`src/rtl/sdram_port_arbiter.sv`:
```
// Round-robin, burst-locked arbiter of N_PORTS access queues onto one SDRAM command port; grant costs one IDLE cycle, beats are combinational.
// Backpressure: CMD_ACK_IN gates each beat; read beats stall while the outstanding-read tag FIFO is full.
package SDRAM_PKG;
    typedef logic [15:0] data_t;
    typedef struct packed {
        logic [1:0]  bank;
        logic [12:0] row;
        logic [9:0]  col;
        data_t       wdata;
    } dram_access_t;
endpackage

module sdram_port_arbiter #(
    parameter int N_PORTS        = 4,
    parameter int N_BURSTS       = 8,
    parameter int TAG_DEPTH_LOG2 = 3
) (
    input  logic                                      CLK,
    input  logic                                      RESET_IN,
    input  logic [N_PORTS-1:0]                        PORT_WRITE_IN,
    input  SDRAM_PKG::dram_access_t [N_PORTS-1:0]     PORT_ACS_IN,
    input  logic [N_PORTS-1:0]                        PORT_RCHG_IN,
    input  logic [N_PORTS-1:0]                        PORT_REQ_IN,
    output logic [N_PORTS-1:0]                        PORT_ACK_OUT,
    output SDRAM_PKG::data_t [N_PORTS-1:0]            PORT_DATA_OUT,
    output logic [N_PORTS-1:0]                        PORT_RVALID_OUT,
    output logic                                      CMD_WRITE_OUT,
    output SDRAM_PKG::dram_access_t                   CMD_ACS_OUT,
    output logic                                      CMD_RCHG_OUT,
    output logic                                      CMD_REQ_OUT,
    input  logic                                      CMD_ACK_IN,
    input  SDRAM_PKG::data_t                          RD_DATA_IN,
    input  logic                                      RD_VALID_IN,
    output logic                                      RD_ERR_OUT
);
    localparam int GW    = $clog2(N_PORTS);
    localparam int BW    = (N_BURSTS > 1) ? $clog2(N_BURSTS) : 1;
    localparam int DEPTH = 1 << TAG_DEPTH_LOG2;
    localparam int CW    = TAG_DEPTH_LOG2 + 1;

    typedef enum logic {IDLE, GRANT} state_t;

    state_t          state_q, state_d;
    logic [GW-1:0]   gnt_q, gnt_d;
    logic [GW-1:0]   last_q, last_d;
    logic [BW-1:0]   beat_cnt_q, beat_cnt_d;

    logic [GW-1:0]   tag_mem_q [DEPTH];
    logic [TAG_DEPTH_LOG2-1:0] tag_wr_ptr_q, tag_rd_ptr_q;
    logic [CW-1:0]   tag_cnt_q;

    SDRAM_PKG::data_t [N_PORTS-1:0] rd_data_q;
    logic [N_PORTS-1:0] rvalid_q;
    logic            rd_err_q;

    logic [GW-1:0]   pick;
    logic [GW-1:0]   idx;
    logic            found;
    logic            req_g, wr_g, rchg_g, other_req;
    logic            tag_full, tag_empty;
    logic            rchg_yield, last_beat;
    logic            cmd_req, beat, tag_push, tag_pop;
    logic [GW-1:0]   tag_head;

    // Rotating priority starts just after the most recently released port.
    always_comb begin
        pick  = '0;
        idx   = '0;
        found = 1'b0;
        for (int i = 1; i <= N_PORTS; i++) begin
            idx = GW'((int'(last_q) + i) % N_PORTS);
            if (!found && PORT_REQ_IN[idx]) begin
                pick  = idx;
                found = 1'b1;
            end
        end
    end

    assign req_g      = PORT_REQ_IN[gnt_q];
    assign wr_g       = PORT_WRITE_IN[gnt_q];
    assign rchg_g     = PORT_RCHG_IN[gnt_q];
    assign other_req  = |(PORT_REQ_IN & ~(N_PORTS'(1) << gnt_q));
    assign tag_full   = (tag_cnt_q == CW'(DEPTH));
    assign tag_empty  = (tag_cnt_q == '0);
    assign rchg_yield = req_g & rchg_g & (beat_cnt_q != '0) & other_req;
    assign last_beat  = (beat_cnt_q == BW'(N_BURSTS - 1));
    assign beat       = cmd_req & CMD_ACK_IN;

    // State register
    always_ff @(posedge CLK or posedge RESET_IN) begin
        if (RESET_IN) begin
            state_q    <= IDLE;
            gnt_q      <= '0;
            last_q     <= GW'(N_PORTS - 1);
            beat_cnt_q <= '0;
        end else begin
            state_q    <= state_d;
            gnt_q      <= gnt_d;
            last_q     <= last_d;
            beat_cnt_q <= beat_cnt_d;
        end
    end

    // Next state
    always_comb begin
        state_d    = state_q;
        gnt_d      = gnt_q;
        last_d     = last_q;
        beat_cnt_d = beat_cnt_q;
        case (state_q)
            IDLE: begin
                if (|PORT_REQ_IN) begin
                    gnt_d      = pick;
                    beat_cnt_d = '0;
                    state_d    = GRANT;
                end
            end
            GRANT: begin
                if (beat) begin
                    beat_cnt_d = beat_cnt_q + BW'(1);
                end
                if (!req_g || rchg_yield || (beat && last_beat)) begin
                    state_d = IDLE;
                    last_d  = gnt_q;
                end
            end
            default: state_d = IDLE;
        endcase
    end

    // Outputs
    always_comb begin
        cmd_req      = 1'b0;
        PORT_ACK_OUT = '0;
        if (state_q == GRANT) begin
            cmd_req = req_g & ~(~wr_g & tag_full) & ~rchg_yield;
            PORT_ACK_OUT[gnt_q] = cmd_req & CMD_ACK_IN;
        end
    end

    assign CMD_REQ_OUT   = cmd_req;
    assign CMD_WRITE_OUT = wr_g;
    assign CMD_ACS_OUT   = PORT_ACS_IN[gnt_q];
    assign CMD_RCHG_OUT  = rchg_g;

    // Tags record the issuing port of each read so in-order data can be routed back.
    assign tag_push = beat & ~wr_g;
    assign tag_pop  = RD_VALID_IN & ~tag_empty;
    assign tag_head = tag_mem_q[tag_rd_ptr_q];

    always_ff @(posedge CLK) begin
        if (tag_push) begin
            tag_mem_q[tag_wr_ptr_q] <= gnt_q;
        end
    end

    always_ff @(posedge CLK or posedge RESET_IN) begin
        if (RESET_IN) begin
            tag_wr_ptr_q <= '0;
            tag_rd_ptr_q <= '0;
            tag_cnt_q    <= '0;
        end else begin
            if (tag_push) begin
                tag_wr_ptr_q <= tag_wr_ptr_q + 1'b1;
            end
            if (tag_pop) begin
                tag_rd_ptr_q <= tag_rd_ptr_q + 1'b1;
            end
            tag_cnt_q <= tag_cnt_q + CW'(tag_push) - CW'(tag_pop);
        end
    end

    always_ff @(posedge CLK or posedge RESET_IN) begin
        if (RESET_IN) begin
            rd_data_q <= '0;
            rvalid_q  <= '0;
            rd_err_q  <= 1'b0;
        end else begin
            rvalid_q <= '0;
            if (tag_pop) begin
                rd_data_q[tag_head] <= RD_DATA_IN;
                rvalid_q[tag_head]  <= 1'b1;
            end
            if (RD_VALID_IN && tag_empty) begin
                rd_err_q <= 1'b1;
            end
        end
    end

    assign PORT_DATA_OUT   = rd_data_q;
    assign PORT_RVALID_OUT = rvalid_q;
    assign RD_ERR_OUT      = rd_err_q;
endmodule

```
`config.mk`:
```
export PLATFORM = asap7
export DESIGN_NAME = sdram_port_arbiter
export DESIGN_NICKNAME = d
export VERILOG_FILES = /design/src/rtl/sdram_port_arbiter.sv
export SDC_FILE = /design/constraint.sdc
export NUM_CORES = 1
export LEC_CHECK = 0
export ABC_AREA = 1
export BUFFER_PORTS_ARGS = -buffer_cell BUFx2_ASAP7_75t_R
export CELL_PAD_IN_SITES_DETAIL_PLACEMENT = 0
export CELL_PAD_IN_SITES_GLOBAL_PLACEMENT = 1
export CORE_UTILIZATION = 40
export CORNER = TC
export CTS_BUF_LIST = BUFx4_ASAP7_75t_R BUFx8_ASAP7_75t_R BUFx16f_ASAP7_75t_R
export CTS_CLUSTER_DIAMETER = 30
export CTS_CLUSTER_SIZE = 24
export DETAILED_ROUTE_END_ITERATION = 8
export PLACE_DENSITY = 0.84
export SKIP_CTS_REPAIR_TIMING = 1
export SYNTH_ARGS = -nofsm -noshare
export SYNTH_HDL_FRONTEND = slang
export SYNTH_SLANG_ARGS = --single-unit
export TNS_END_PERCENT = 10
```
`constraint.sdc`:
```
# times in ps, capacitances in fF
create_clock -name CLK -period 820 [get_ports CLK]
set_clock_uncertainty 5 [all_clocks]
set_input_delay 82 -clock CLK [delete_from_list [all_inputs] [get_ports CLK]]
set_output_delay 82 -clock CLK [all_outputs]
set_load 0.5 [all_outputs]
```
==> results.toml, run 1 <==
[status]
status = "complete, no violations"

[global_routing]
grt_busiest_layer = "M2"
grt_pass1_vias = 7826
grtUsagem3 = 0.1808
grt_pass1_wl_mm = 4.264
grt_usage = 0.1055
grt_max_degree = 73
m4_usage = 0.04623
grt_use_m2 = 0.2468
grt-ovfl-total = 0

[final_layout]
n_antenna_cell = 0
multi_input_area_um2 = 51.22
postLayoutCellArea_um2 = 127.1
area_growth_pct = 28.04
fillers = 1414
drive_gt1_frac = 0.3269
seq_area_um2 = 37.65
finalNetCount = 1324

[timing]
setup_viol = 0
max_slew.worst_pin.slew_ps = 266.8
period_needed_ps = 580.6
slew_headroom = 0.1662
fin_crit_sh = 0.7080
rsz0062_at_grt = "no"
drv_slew = 0
setup_tns_ps = 0
fmax_mhz = 1723
finalHoldViolCount = 0

[clock_network]
clock-sinks = 103
cts_root_buf = "BUFx4"
clk_latency_ps = 69
cts_tree = "done"
clkTransAtPathRegs_ps = 32
htree_levels = 3
cts_buffers = 9
cts_buffer_depth = 2

[yosys]
synth_comb_area_leader = "compound AO/OA/AOI/OAI gates"
post-synth-top-area-cell = "DFFASRHQNx1"
synthTopCellsByCount = "INVx1, NAND2x1, OAI21x1"
synth.area.top_cells = "DFFASRHQNx1, OAI21x1, NAND2x1"
async_reset_ff_frac = 0.8447
yosys.area_share.adder = 0.002056
synthXorXnorAreaFrac = 0.01630
synth_compound_area_frac = 0.3015
yosys_warnings = 1
ys_seq_area_frac = 0.3792
synth_seq_cells = 103
synth.top_cell.area_share = 0.3322
synth-simple-area-share = 0.1959
synth_cell_types = 38
synthCells = 762
synthFlopType = "DFFASRHQNx1"
syn_area_per_cell_um2 = 0.1303
syn_area_um2 = 99.28
yosysMostFrequentCell = "INVx1"

[place]
numPortBuffers = 312
dpl-instance-area_um2 = 125.2
dp_hpwl_mm = 2.258
gp_congestion = 0.6035

[run]
cap_violations = 0

[routing]
drt_iter0_drc = 259
ant_nets = 0
drc = 0
via_per_inst = 6.885
drtPass1Iterations = 4
routed-via-count = 8593
wl_per_cell_um = 2.252
drt-total-wl_mm = 2.811

[floorplanning]
core_um2 = 246.1
die_x_um = 17.75
start_util = 0.4034
num_rows = 58
die_h_um = 17.75
io_pins = 313
dieArea_um2 = 315.2

[hold_path]
hold_path.class = "in2async"

[pwr]
ir_worst_vdd_mv = 3.337
p_leak_nw = 81.50
pwr_density_cell_nw_per_um2 = 8287

[worst_setup_path]
crit_arrival_ps = 494
critPathKind = "reg2out"
critPathMaxFanout = 41
reg2reg_from = "gnt_q[1]$_DFFE_PP0P_"
cp.required_ps = 733
cp_slowest_stage_delay_ps = 112
worstPathCellList = "BUFx3 -> INVx3 -> NAND2x1 -> INVx1 -> AO221x1 -> BUFx2"
cp-end-kind = "output port"
critPathLaunch = "gnt_q[0]$_DFFE_PP0P_"
critPathSlowestCell = "INVx1"
start_kind = "flip-flop"
state kept, by name, summed over array words and instances (netlist names):
register         count
last_q               2
PORT_RVALID_OUT      4
gnt_q                2
tag_wr_ptr_q         3
tag_cnt_q            4
beat_cnt_q           3
RD_ERR_OUT           1
tag_mem_q           16
tag_rd_ptr_q         3
state_q              1
PORT_DATA_OUT       64
worst max-delay path: cells and delay by family (launching register included):
family                 cells  cell delay, ps
and+or+nand+nor            1              20
buffers and inverters      4             226
DFF                        1              94
AOI/OAI and AO/OA          1              66
cell type report:
type	count	share of cell area
Clock buffer	10	0.008029
Clock inverter	6	0.006653
Inverter	134	0.04726
Multi-Input combinational cell	475	0.4030
Sequential cell	103	0.2962
Tap cell	116	0.02661
Tie cell	87	0.02994
Timing Repair Buffer	317	0.1824
cells by family after synthesis:
logic type	count (synthesis)
flip-flops	103
AO/OA/AOI/OAI	254
adder cells (fa/ha/maj)	1
XOR/XNOR	10
AND/OR/NAND/NOR	210
other	1
buffers and inverters	183
cells in the final DEF (no fill, tap or decap), drive strengths merged:
master     count
XOR2          10
AOI21         15
NOR3           3
BUF          327
AO22          41
AND2          11
AO221         41
INV          139
OAI22          1
OA211          1
AOI211         2
DFFHQN        16
DFFASRHQN     87
AO21          56
NAND3          6
OR4            2
OAI21         93
NOR2          30
AND3          11
AND4           2
OR3           23
AOI22          1
CKINVDC        1
OA21           2
OR2            1
NAND2        121
TIEHI         87
AO32           1
FA             1
through the flow:
step,setup WS [ps],power [mW],instances,hold slack [ps],util
2_1_floorplan,390.9,0.8317,848,56.07,-
3_3_place_gp,277.8,0.9766,1232,58.53,0.5089
3_5_place_dp,272.3,0.9809,1232,59.26,0.5089
4_1_cts,248.2,1.059,1248,17.73,0.5165
5_1_grt,218.9,1.103,1248,16.20,0.5165
6_report,239.4,1.053,1248,18.93,0.5165
final timing paths:
| kind | endpoint | depth (start not counted) | slack [ps] |
|---|---|---|---|
| setup reg to reg | tag_cnt_q[2]$_DFF_PP0_ | 12 | 263 |
| max in group asynchronous | PORT_DATA_OUT[61]$_DFFE_PP0P_ | 3 | 649 |
| setup / recovery | CMD_ACS_OUT[29] | 6 | 239 |
| hold / removal | tag_cnt_q[0]$_DFF_PP0_ | 2 | 19 |
| hold reg to reg | tag_mem_q[1][1]$_DFFE_PP_ | 3 | 58 |
| min in group CLK | RD_ERR_OUT$_DFFE_PP0P_ | 2 | 29 |
routing by layer:
layer	vias up	routed length [um]
M5	2	246
M4	237	359
M1	3178	-
M6	0	1
M3	691	1186
M7	-	0
M2	4485	1018
report_power, final:
| group | total [mW] | leakage (nW) | internal, mW | switching (mW) |
|---|---|---|---|---|
| logic | 0.666 | 61.1 | 0.291 | 0.374 |
| clock network | 0.0812 | 1.98 | 0.0270 | 0.0542 |
| registers | 0.307 | 18.4 | 0.252 | 0.0546 |
No activity file was read; power rests on OpenSTA's default activity.
==> inputs of run 2 (changes only) <==
- CORE_UTILIZATION: 40 -> 38
- PLACE_DENSITY: 0.84 -> 0.8
- clock period: 820 -> 540 ps (I/O delays scaled with it)
==> run 2 against run 1 <==
Net effect:
- register-to-register slack worse by 200 ps
- via count is 0.38% higher
- sequential power is 50% higher
- clock-buffer cell count is 1 lower
- worst hold slack worse by 11 ps
- utilization is 1.0 points lower
- total power is 54% higher
- non-clock buffer count is 21 higher
- worst setup slack worse by 200 ps
- final cell count is 1.8% higher
- critical path type unchanged
==> results.toml, run 2 (same netlist as run 1, synthesis figures left out) <==
[status]
status = "complete, no violations"

[pwr]
pwr_density_cell_nw_per_um2 = 12510
ir_worst_vdd_mv = 5.798
p_leak_nw = 83.71
totalPowerFinal_mw = 1.623

[floorplanning]
die_x_um = 18.16
dieArea_um2 = 329.9
start_util = 0.3873
io_pins = 313
die_h_um = 18.16
core_um2 = 256.3
num_rows = 59

[timing]
fmax_mhz = 1988
whs_ps = 8.083
slew_headroom = 0.1743
fin_crit_sh = 0.9316
finalHoldViolCount = 0
rsz0062_at_grt = "no"
setup_tns_ps = 0
setup_viol = 0
drv_slew = 0
period_needed_ps = 503.1
max_slew.worst_pin.slew_ps = 264.2

[run]
cap_violations = 0

[worst_setup_path]
critPathSlowestCell = "INVx1"
crit_family = "buffers and inverters"
start_kind = "flip-flop"
cp.required_ps = 481
critPathLaunch = "gnt_q[0]$_DFFE_PP0P_"
crit_arrival_ps = 444
critPathKind = "reg2out"
worstPathCellList = "BUFx3 -> NAND2x1 -> INVx1 -> AO221x1 -> BUFx2"
cp_num_buf_inv = 3
reg2reg_from = "gnt_q[0]$_DFFE_PP0P_"
cp-end-kind = "output port"
critPathMaxFanout = 41
cp_slowest_stage_delay_ps = 113

[routing]
ant_nets = 0
routed-via-count = 8626
drt_iter0_drc = 224
via_per_inst = 6.787
wl_m3_mm = 1.189
wirelength_m2_mm = 1.026
drc = 0
drt-total-wl_mm = 2.898
wl_m4_um = 423
wl_per_cell_um = 2.280
drtPass1Iterations = 4

[place]
gp_congestion = 0.5691
dp_cells = 1238
dp_hpwl_mm = 2.322
numPortBuffers = 312

[clock_network]
clkTransAtPathRegs_ps = 35
cts_tree = "done"
clk_latency_ps = 72
cts_root_buf = "BUFx4"
htree_levels = 3
cts_buffers = 9
clock-sinks = 103
cts_buffer_depth = 2

[final_layout]
largest_reg_flops = 64
drive_gt1_frac = 0.3391
n_antenna_cell = 0
fin_cells = 1271
finalNetCount = 1345
final_cell_mix = "BUFx2, INVx1, NAND2x1, OAI21x1"
fillers = 1445
layout_commonest_cell = "BUFx2"
area_growth_pct = 30.74

[global_routing]
grt_pass1_vias = 7781
grt_max_degree = 45
grt-ovfl-total = 0
grt_pass1_wl_mm = 4.264
grt_usage = 0.1023

[hold_path]
hold_path.class = "in2reg"
min_from = "CMD_ACK_IN"
-- run 2: area by class of cell --
type,count,area [um2],share of cell area
clock inverters,7,1.866,0.01438
clock buffers,9,0.9185,0.007077
multi-input cells,475,51.22,0.3946
inverters,134,6.007,0.04628
well taps,118,3.441,0.02651
flip-flops and latches,103,37.65,0.2900
tie cells,87,3.805,0.02932
repair buffers,338,24.89,0.1918
-- run 2: worst reg2reg max path, stage delays in order (launching register included) --
cell and delay, ps:
DFFASRHQNx1 102, BUFx3 48, NAND2x1 18, AOI21x1 17
INVx1 19, AOI21x1 20, NAND2x1 18, NAND3x2 25
NOR2x2 38, XOR2x1 36, OR2x2 31, FAx1 23
XOR2x2 33, XOR2x2 32
-- run 2: per-stage QoR --
step                instance area, um2    util  worst slack, ps
detailed placement               125.8  0.4906            66.85
CTS                              128.6  0.5015            43.81
global placement                 125.8  0.4906            74.16
global route                     129.8  0.5063            14.92
finish                           129.8  0.5063            36.95
floorplan                        103.0       -            110.9
-- run 2: worst paths after layout --
kind / to / slack [ps] / depth (start not counted)
setup / recovery: CMD_ACS_OUT[21] / 37 / 5
hold / removal: beat_cnt_q[2]$_DFFE_PP0P_ / 8 / 2
setup reg to reg: tag_cnt_q[2]$_DFF_PP0_ / 60 / 13
hold reg to reg: tag_mem_q[3][0]$_DFFE_PP_ / 58 / 2
max in group asynchronous: PORT_DATA_OUT[26]$_DFFE_PP0P_ / 380 / 3
min in group asynchronous: PORT_DATA_OUT[16]$_DFFE_PP0P_ / 15 / 2
-- run 2: report_power, final --
| part | internal, mW | switching [mW] | total (mW) |
|---|---|---|---|
| Combinational | 0.449 | 0.579 | 1.03 |
| Sequential | 0.382 | 0.0785 | 0.461 |
| Clock | 0.0420 | 0.0923 | 0.134 |
-- run 2: layer usage --
| layer | up-vias | track usage |
|---|---|---|
| M6 | 2 | 0 |
| M2 | 4475 | 0.2421 |
| M1 | 3221 | - |
| M7 | - | 0 |
| M4 | 247 | 0.05580 |
| M3 | 679 | 0.1718 |
| M5 | 2 | 0.04094 |
==> inputs of run 3 (changes only) <==
--- a/config.mk
+++ b/config.mk
@@ -17,3 +17,3 @@
 export DETAILED_ROUTE_END_ITERATION = 8
-export PLACE_DENSITY = 0.8
+export PLACE_DENSITY = 0.88
 export SKIP_CTS_REPAIR_TIMING = 1
--- a/constraint.sdc
+++ b/constraint.sdc
@@ -5,2 +5,2 @@
 set_output_delay 54 -clock CLK [all_outputs]
-set_load 0.5 [all_outputs]
+set_load 10 [all_outputs]
==> run 3 against run 2 <==
Net effect:
- critical path depth did not move
- worst hold slack got worse by 7.2 ps
- clock power decreased by 3%
- design area down 0.53%
- routed wire length shrank 4.0%
- global-route usage down 0.42 points
- worst setup slack got worse by 8.6 ps
- largest cell class unchanged
==> results.toml, run 3 (same netlist as run 1, synthesis figures left out) <==
[status]
status = "complete, no violations"

[routing]
drt-total-wl_mm = 2.783
drc = 0
via_per_inst = 6.743
wl_per_cell_um = 2.193
routed-via-count = 8557
drtPass1Iterations = 4
drt_iter0_drc = 294
ant_nets = 0

[timing]
slew_headroom = 0.1921
setup_tns_ps = 0
rsz0062_at_grt = "no"
period_needed_ps = 511.7
max_slew.worst_pin.slew_ps = 258.5
fin_crit_sh = 0.9476
layout_setup_ws_ps = 28.31
finalHoldViolCount = 0
fmax_mhz = 1954
drv_slew = 0
setup_viol = 0

[place]
dp_hpwl_mm = 2.261
gp_congestion = 0.5970
numPortBuffers = 312
post-place-ws_ps = 66.21

[floorplanning]
io_pins = 313
start_util = 0.3873
core_um2 = 256.3
num_rows = 59
dieArea_um2 = 329.9
die_x_um = 18.16
die_h_um = 18.16

[hold_path]
hold_path.class = "in2async"

[final_layout]
fillers = 1418
drive_gt1_frac = 0.3388
finalNetCount = 1343
n_antenna_cell = 0
largest_reg_flops = 64
final_cell_mix = "BUFx2, INVx1, NAND2x1, OAI21x1"
layout_commonest_cell = "BUFx2"
area_growth_pct = 30.05

[global_routing]
grt_usage = 0.09807
grt_pass1_wl_mm = 4.098
grt_pass1_vias = 7866
grt-ovfl-total = 0
grt_max_degree = 60

[clock_network]
clk_latency_ps = 70
cts_root_buf = "BUFx4"
cts_buffers = 9
cts_tree = "done"
clkTransAtPathRegs_ps = 33
clock-sinks = 103
htree_levels = 3
cts_buffer_depth = 2

[run]
cap_violations = 0

[worst_setup_path]
rr_worst_depth = 13
crit_arrival_ps = 453
critPathMaxFanout = 41
start_kind = "flip-flop"
cp.required_ps = 481
cp-end-kind = "output port"
critPathKind = "reg2out"

[pwr]
p_leak_nw = 83.68
ir_worst_vdd_mv = 8.710
pwr_density_cell_nw_per_um2 = 16710
[run 3: metal layers]
metal | vias to the layer above | wire length, um | global-route usage
M1 | 3216 | - | -
M2 | 4368 | 987 | 0.2317
M3 | 704 | 1134 | 0.1669
M4 | 263 | 390 | 0.04500
M5 | 4 | 270 | 0.04591
M6 | 2 | 0 | 0
M7 | - | 0 | 0
[run 3: critical path: stages (launching register included)]
cell,delay (ps)
DFFASRHQNx1,102
BUFx6f,41
NAND2x1,16
INVx1,109
AO221x1,55
BUFx2,40
[run 3: area by class of cell]
cell class / instances / area, um2 / area share
Timing Repair Buffer: 336 / 24.86 / 0.1925
Clock buffer: 9 / 0.9185 / 0.007115
Inverter: 134 / 6.022 / 0.04664
Multi-Input combinational cell: 475 / 51.22 / 0.3967
Tap cell: 118 / 3.441 / 0.02665
Sequential cell: 103 / 37.65 / 0.2916
Clock inverter: 7 / 1.196 / 0.009260
Tie cell: 87 / 3.805 / 0.02947
[run 3: path summary, 6_finish.rpt]
| check | start | endpoint | slack, ps |
|---|---|---|---|
| hold / removal | RESET_IN | PORT_DATA_OUT[22]$_DFFE_PP0P_ | 0.9 |
| setup reg to reg | gnt_q[0]$_DFFE_PP0P_ | tag_cnt_q[2]$_DFF_PP0_ | 57 |
| min in group CLK | RD_DATA_IN[7] | PORT_DATA_OUT[55]$_DFFE_PP0P_ | 3 |
| max in group asynchronous | RESET_IN | PORT_DATA_OUT[60]$_DFFE_PP0P_ | 411 |
| setup / recovery | gnt_q[1]$_DFFE_PP0P_ | CMD_ACS_OUT[20] | 28 |
| hold reg to reg | tag_mem_q[7][0]$_DFFE_PP_ | tag_mem_q[7][0]$_DFFE_PP_ | 57 |
[run 3: report_power, final]
part	switching (mW)	internal, mW
combinational	1.11	0.461
clock	0.0893	0.0406
sequential	0.0776	0.382
[run 3: metrics by stage]
step           instance area [um2]  power [mW]  hold WS, ps  utilization  std cells
2_1_floorplan                103.0       1.801        54.76            -        848
3_3_place_gp                 125.9       2.032        57.85       0.4911       1238
5_1_grt                      129.1       2.231       0.8413       0.5036       1269
6_report                     129.1       2.157       0.9332       0.5036       1269
4_1_cts                      128.0       2.164       -2.682       0.4993       1254
3_5_place_dp                 125.9       2.038        58.40       0.4911       1238
